===== config.mk =====
export PLATFORM = ihp-sg13g2
export DESIGN_NAME = ff_sync_filter
export DESIGN_NICKNAME = d
export VERILOG_FILES = /design/src/rtl/ff_sync_pkg.sv /design/src/rtl/ff_sync_filter_channel.sv /design/src/rtl/ff_sync_filter.sv
export SDC_FILE = /design/constraint.sdc
export NUM_CORES = 1
export LEC_CHECK = 0
export BUFFER_PORTS_ARGS = -buffer_cell sg13g2_buf_2
export CAP_MARGIN = 20
export CORE_AREA = 20 20 83 86
export DETAILED_ROUTE_END_ITERATION = 10
export DIE_AREA = 0 0 103 106
export PLACE_DENSITY = 0.3
export SETUP_SLACK_MARGIN = 0.2
export SYNTH_ARGS = -nofsm -noshare
export SYNTH_HDL_FRONTEND = slang
export SYNTH_SLANG_ARGS = --single-unit
export TNS_END_PERCENT = 20

===== constraint.sdc =====
create_clock -name clk -period 1.5 [get_ports clk]
set_input_delay 0.225 -clock clk [delete_from_list [all_inputs] [get_ports clk]]
set_output_delay 0.225 -clock clk [all_outputs]
set_load 0.03 [all_outputs]

===== src/rtl/ff_sync_pkg.sv =====
// rtl/ff_sync_pkg.sv - shared constants and sizing helper for the ff_sync_filter block
package ff_sync_pkg;

  localparam int unsigned SYNC_MIN_STAGES = 2;

  function automatic int unsigned filter_cnt_width(input int unsigned cycles);
    int unsigned w;
    w = $clog2(cycles + 1);
    return (w < 1) ? 1 : w;
  endfunction

endpackage


===== src/rtl/ff_sync_filter_channel.sv =====
// rtl/ff_sync_filter_channel.sv - one channel's glitch filter, filtered level and edge strobes
// Edge flops are built only when FF_SYNC_FILTER_EDGE_EN is defined.
module ff_sync_filter_channel
  import ff_sync_pkg::*;
#(
  parameter int unsigned FILTER_CYCLES = 4,
  parameter logic        RESET_BIT     = 1'b0
) (
  input  logic i_clk,
  input  logic i_reset,
  input  logic i_s,
  output logic o_level,
  output logic o_rise,
  output logic o_fall
);

  generate
    if (FILTER_CYCLES == 0) begin : g_bypass
      assign o_level = i_s;
`ifdef FF_SYNC_FILTER_EDGE_EN
      // Level is the chain output itself, so remember last cycle's value to spot the change.
      logic r_prev;
      always_ff @(posedge i_clk or posedge i_reset) begin
        if (i_reset) r_prev <= RESET_BIT;
        else         r_prev <= i_s;
      end
      assign o_rise = i_s & ~r_prev;
      assign o_fall = ~i_s & r_prev;
`else
      assign o_rise = 1'b0;
      assign o_fall = 1'b0;
`endif
    end else begin : g_filter
      localparam int unsigned CW = filter_cnt_width(FILTER_CYCLES);
      localparam logic [CW-1:0] LAST = CW'(FILTER_CYCLES - 1);

      logic [CW-1:0] r_cnt;
      logic          r_level;
      logic          w_match;
      logic          w_hit;
      logic          w_next;

      assign w_match = (i_s == r_level);
      assign w_hit   = (r_cnt == LAST);
      assign w_next  = (!w_match && w_hit) ? i_s : r_level;

      always_ff @(posedge i_clk or posedge i_reset) begin
        if (i_reset) begin
          r_cnt   <= '0;
          r_level <= RESET_BIT;
        end else begin
          r_level <= w_next;
          if (w_match || w_hit) r_cnt <= '0;
          else                  r_cnt <= r_cnt + CW'(1);
        end
      end

      assign o_level = r_level;

`ifdef FF_SYNC_FILTER_EDGE_EN
      logic r_rise;
      logic r_fall;
      always_ff @(posedge i_clk or posedge i_reset) begin
        if (i_reset) begin
          r_rise <= 1'b0;
          r_fall <= 1'b0;
        end else begin
          r_rise <= w_next & ~r_level;
          r_fall <= ~w_next & r_level;
        end
      end
      assign o_rise = r_rise;
      assign o_fall = r_fall;
`else
      assign o_rise = 1'b0;
      assign o_fall = 1'b0;
`endif
    end
  endgenerate

endmodule


===== src/rtl/ff_sync_filter.sv =====
// rtl/ff_sync_filter.sv - multi-channel synchronizer, glitch filter and edge detector
// Optional rise/fall strobe flops: define FF_SYNC_FILTER_EDGE_EN.
module ff_sync_filter
  import ff_sync_pkg::*;
#(
  parameter int unsigned       WIDTH         = 1,
  parameter int unsigned       EXTRA_STAGES  = 0,
  parameter int unsigned       FILTER_CYCLES = 4,
  parameter logic [WIDTH-1:0]  RESET_VALUE   = '0
) (
  input  logic             clk,
  input  logic             reset,
  input  logic [WIDTH-1:0] async_data,
  output logic [WIDTH-1:0] sync_data,
  output logic [WIDTH-1:0] rise,
  output logic [WIDTH-1:0] fall
);

  localparam int SYNC_DEPTH = int'(SYNC_MIN_STAGES + EXTRA_STAGES);

`ifdef FF_SYNC_FILTER_EDGE_EN
  localparam bit NEED_CHANNELS = 1'b1;
`else
  localparam bit NEED_CHANNELS = (FILTER_CYCLES != 0);
`endif

  // Whole chain shares one attribute so every stage is kept as a synchronizer flop.
  (* ASYNC_REG = "TRUE" *) logic [WIDTH-1:0] r_sync [SYNC_DEPTH];
  logic [WIDTH-1:0] w_s;

  always_ff @(posedge clk or posedge reset) begin
    if (reset) begin
      for (int k = 0; k < SYNC_DEPTH; k++) r_sync[k] <= RESET_VALUE;
    end else begin
      r_sync[0] <= async_data;
      for (int k = 1; k < SYNC_DEPTH; k++) r_sync[k] <= r_sync[k-1];
    end
  end

  assign w_s = r_sync[SYNC_DEPTH-1];

  generate
    if (NEED_CHANNELS) begin : g_channels
      for (genvar i = 0; i < int'(WIDTH); i++) begin : g_ch
        ff_sync_filter_channel #(
          .FILTER_CYCLES (FILTER_CYCLES),
          .RESET_BIT     (RESET_VALUE[i])
        ) u_channel (
          .i_clk   (clk),
          .i_reset (reset),
          .i_s     (w_s[i]),
          .o_level (sync_data[i]),
          .o_rise  (rise[i]),
          .o_fall  (fall[i])
        );
      end
    end else begin : g_direct
      assign sync_data = w_s;
      assign rise      = '0;
      assign fall      = '0;
    end
  endgenerate

endmodule

==> flow_summary.ini, run 1 <==
[status]
status = finished clean

[sta]
maxSlewHeadroom = 0.936
setup_viol = 0
post-route-min-period_ns = 0.700
holdWs_ns = 0.166
tns_ns = 0
fmax_mhz = 1430
hold_viol = 0
fin_worst_skew_ns = 0.000298
fanout_violations = 0
rsz0062_at_grt = false
finalCritPeriodShare = 0.467
tightest_slew_ns = 0.159
drv_slew = 0

[critical_path]
path_buf_inv = 1
slowest_delay_ns = 0.20
startpoint_type = flop
required_ns = 1.27
path_class = flop to output port
critPathMaxFanout = 3
cp.arrival_ns = 0.48
rrSetupSlack_ns = 0.90
end_kind = output port
path_delay_family = flip-flops
cpMaxStageDelayCell = dfrbpq_1
crit_chain = buf_2

[synth]
synth_area_leaders = dfrbpq_1 (70%), xnor2_1 (6.9%), mux2_1 (4.3%)
synth_cells = 19
synth_top_cell_area_share = 0.701
synth_largest_area_cell = dfrbpq_1
synth.distinct_cells = 10
yosys_warnings = 1
synth_area_sq_um = 419
ys_seq_area_frac = 0.701
synth-seq-cells = 6
synth.avg_cell_area_sq_um = 22.1

[floorplanning]
die_w_microns = 103
die-area_sq_um = 10900
core-area_sq_um = 3770
tap_cells = 0
die_h_microns = 106
io_pins = 6
initial_core_util = 0.111
fp-row-count = 16

[placement]
port_buffers = 3
place.gp.congestion = 0.485
dp_cells = 21
place_area_sq_um = 439

[clock_tree]
cts.hold.buffers_added = 0
post-cts-setup-buffers = 0
tritoncts = built
root_buffer = buf_2
cts.sinks = 6
clk_pin_slew_ns = 0.04
ctsHtreeMaxLevel = 1
numCtsBuffers = 3
clock_latency_ns = 0.14
cts-resized-gates = 0
clockBufferDepth = 2

[final_layout]
fin_area_sq_um = 466
syn2layout_area_growth_pct = 11.3
final_layout_size_suffix_gt1_frac = 0.250
num-nets-final = 29
multi_input_area_sq_um = 92.5
n_fill_cell = 281
seqCellArea_sq_um = 294
antenna_cells = 0
final_cells = 24

[drt]
first_pass_iters = 2
viasPerCell = 5.25
top_layer = Metal4
metal2_length_microns = 245
wl_metal4_microns = 8
drc_errors = 0
vias = 126
first_iter_violations = 4
totalWireLength_microns = 548
ant_nets = 0
wl_metal3_microns = 294
wire_per_inst_microns = 22.8

[power]
leakage_uw = 0.208
powerDensity_nw_per_um2 = 922
vdd_drop_max_mv = 1.03
total_power_uw = 430

[global_routing]
grt_pass1_wl_microns = 871
overflow = 0
grt_start_max_net_pins = 7
antenna_found_initial = 0
grtUsageTotal = 0.00906
grt_pass1_vias = 149

[job]
maxCapViolCount = 0

[worst_hold_path]
hp-class = input pin to flop
==> flip-flops by register name, indices dropped and copies added (netlist names) <==
| register | cells |
|---|---|
| g_channels.g_ch.u_channel.o_level | 1 |
| r_sync | 1 |
| g_channels.g_ch.u_channel.g_filter.r_cnt | 3 |
| w_s | 1 |
==> layout make-up <==
type                    count  area share
clock buffers               3      0.0584
inverters                   2      0.0233
flip-flops and latches      6       0.630
repair buffers              3      0.0584
tie cells                   2      0.0311
multi-input cells           8       0.198
==> cell usage after synthesis (all sizes together) <==
cell and count:
dfrbpq 6, inv 2, nor3 1, nor2 2, nand3b 1, and2 1
mux2 1, xnor2 2, buf 2, tielo 1
==> worst paths after layout <==
path	startpoint	end	depth (start not counted)
max	g_channels.g_ch[0].u_channel.o_level$_DFFE_PP0P_	sync_data	1
min	async_data	r_sync[1]$_DFF_PP0_	1
max reg2reg	g_channels.g_ch[0].u_channel.g_filter.r_cnt[0]$_DFF_PP0_	g_channels.g_ch[0].u_channel.o_level$_DFFE_PP0P_	2
min reg2reg	r_sync[1]$_DFF_PP0_	w_s$_DFF_PP0_	0
max in group asynchronous	reset	g_channels.g_ch[0].u_channel.g_filter.r_cnt[2]$_DFF_PP0_	2
min in group asynchronous	reset	g_channels.g_ch[0].u_channel.g_filter.r_cnt[0]$_DFF_PP0_	2
==> through the flow <==
| stage | worst slack [ns] | util |
|---|---|---|
| floorplan | 0.901 | - |
| global placement | 0.922 | 0.116 |
| detailed placement | 0.913 | 0.116 |
| CTS | 0.788 | 0.124 |
| global route | 0.768 | 0.124 |
| finish | 0.800 | 0.124 |
==> cell usage in the layout (no fill, tap or decap), drive strengths merged <==
cell type	Yosys	layout
mux2	1	1
xnor2	2	2
inv	2	2
nand3b	1	1
and2	1	1
tielo	1	2
nor3	1	1
dfrbpq	6	6
nor2	2	2
buf	2	6
==> per-layer routing <==
| metal | track usage | up-vias |
|---|---|---|
| Metal5 | 0 | - |
| Metal4 | 0 | 0 |
| Metal3 | 0.0194 | 4 |
| Metal2 | 0.0161 | 53 |
| Metal1 | - | 69 |
==> cells by family (layout without fill, tap and decap cells) <==
group                  after synthesis  in the layout  share of synthesized area
AND/OR/NAND/NOR                      5              5                      0.108
XOR/XNOR                             2              2                     0.0693
multiplexers                         1              1                     0.0433
other                                1              2                     0.0173
flip-flops                           6              6                      0.701
buffers and inverters                4              8                     0.0606
==> report_power, final <==
| group | internal [uW] | total (uW) | switching, uW |
|---|---|---|---|
| Clock | 39.2 | 73.1 | 33.8 |
| Combinational | 33.6 | 70.9 | 37.2 |
| Sequential | 266 | 286 | 19.8 |
| Total | 339 | 430 | 90.8 |
No activity file was read; power rests on OpenSTA's default activity.
==> run 2: changes to the inputs <==
- clock period: 1.5 -> 0.8 ns (I/O delays scaled with it)
==> flow_summary.ini, run 2 (synthesis results as in run 1) <==
[status]
status = finished clean

[clock_tree]
clockBufferDepth = 2
cts.hold.buffers_added = 0
numCtsBuffers = 3
ctsHtreeMaxLevel = 1
root_buffer = buf_2
clk_pin_slew_ns = 0.04
cts.sinks = 6
post-cts-setup-buffers = 0
tritoncts = built
clock_latency_ns = 0.14

[placement]
port_buffers = 3
place.gp.congestion = 0.485
dp_hpwl_microns = 432

[critical_path]
required_ns = 0.81
r2r_cells = 2
crit_chain = xnor2_1 > nor3_1
cpMaxStageDelayCell = dfrbpq_2
cp.arrival_ns = 0.58
critPathMaxFanout = 3
critPathLaunch = g_channels.g_ch[0].u_channel.o_level$_DFFE_PP0P_
r2r-start = g_channels.g_ch[0].u_channel.o_level$_DFFE_PP0P_
end_kind = flop
startpoint_type = flop
slowest_delay_ns = 0.20
path_class = flop to flop

[drt]
drc_errors = 0
totalWireLength_microns = 565
first_pass_iters = 2
viasPerCell = 5.00
ant_nets = 0
wire_per_inst_microns = 23.5
vias = 120
first_iter_violations = 3

[final_layout]
num-nets-final = 29
top_register = g_channels.g_ch.u_channel.g_filter.r_cnt
mostFrequentLayoutCells = buf_2 (5), dfrbpq_1 (4)
layout_commonest_cell = buf_2
antenna_cells = 0
syn2layout_area_growth_pct = 15.6
final_layout_size_suffix_gt1_frac = 0.333
largest_register_ffs = 3
final_util = 0.128

[sta]
hold_viol = 0
drv_slew = 0
tns_ns = 0
post-route-min-period_ns = 0.571
rsz0062_at_grt = true
fmax_mhz = 1750
maxSlewHeadroom = 0.938
fanout_violations = 0
fin_worst_skew_ns = 0.00245
tightest_slew_ns = 0.156
finalCritPeriodShare = 0.713
setup_viol = 0

[floorplanning]
io_pins = 6
core-area_sq_um = 3770
die_w_microns = 103
die_h_microns = 106
tap_cells = 0
initial_core_util = 0.111
fp-row-count = 16
die-area_sq_um = 10900

[worst_hold_path]
min_path_cells = 1
hp-start = async_data
hp-class = input pin to flop

[global_routing]
grt_start_max_net_pins = 7
grt_pass1_wl_microns = 813
overflow = 0
grt_pass1_vias = 141
grtUsageTotal = 0.00886
antenna_found_initial = 0

[power]
vdd_drop_max_mv = 6.52
powerDensity_nw_per_um2 = 1760
leakage_uw = 0.206

[job]
maxCapViolCount = 0
## run 2: layout make-up
class,instances,area [sq um]
clock buffers,3,27.2
fillers,283,3290
inverters,2,10.9
multi-input cells,8,92.5
flip-flops and latches,6,298
tie cells,2,14.5
repair buffers,3,41.7
## run 2: report_power, final
| group | switching, uW | total, uW | internal (uW) |
|---|---|---|---|
| registers | 43.1 | 551 | 508 |
| logic | 69.1 | 165 | 96.0 |
| clock network | 63.5 | 137 | 73.5 |
| total | 176 | 853 | 677 |
## run 2: metal layers
metal	share of wire	wire length [microns]	global-route usage	vias up
Metal2	0.48	270	0.0184	49
Metal1	-	-	-	69
Metal3	0.51	289	0.0171	2
Metal4	0.011	6	0	0
Metal5	0	0	0	-
## run 2: worst max-delay path, delay by kind of cell, from the launching register on
family        cells  cell delay, ns
xor+xnor          1            0.14
flops             1            0.20
simple gates      1            0.09
## run 2: repair_timing
action                     CTS  global route
pin swaps                    0             0
gates resized for setup      2             2
setup endpoints to repair    1             4
## run 2: per-stage QoR
| step | hold slack, ns | power (uW) | instance area, sq um | instances | worst slack [ns] |
|---|---|---|---|---|---|
| after CTS | 0.0622 | 852 | 481 | 24 | 0.201 |
| after floorplan | 0.152 | 634 | 426 | 20 | 0.201 |
| after global placement | 0.186 | 669 | 439 | 21 | 0.228 |
| after detailed placement | 0.184 | 676 | 439 | 21 | 0.213 |
| final | 0.0658 | 853 | 484 | 24 | 0.229 |
| after global routing | 0.0513 | 893 | 484 | 24 | 0.200 |
## run 2: worst paths after layout
check	end	slack [ns]
max	g_channels.g_ch[0].u_channel.g_filter.r_cnt[2]$_DFF_PP0_	0.23
min	r_sync[1]$_DFF_PP0_	0.07
max reg2reg	g_channels.g_ch[0].u_channel.g_filter.r_cnt[2]$_DFF_PP0_	0.23
min reg2reg	w_s$_DFF_PP0_	0.19
max in group asynchronous	w_s$_DFF_PP0_	0.48
min in group asynchronous	g_channels.g_ch[0].u_channel.o_level$_DFFE_PP0P_	0.30
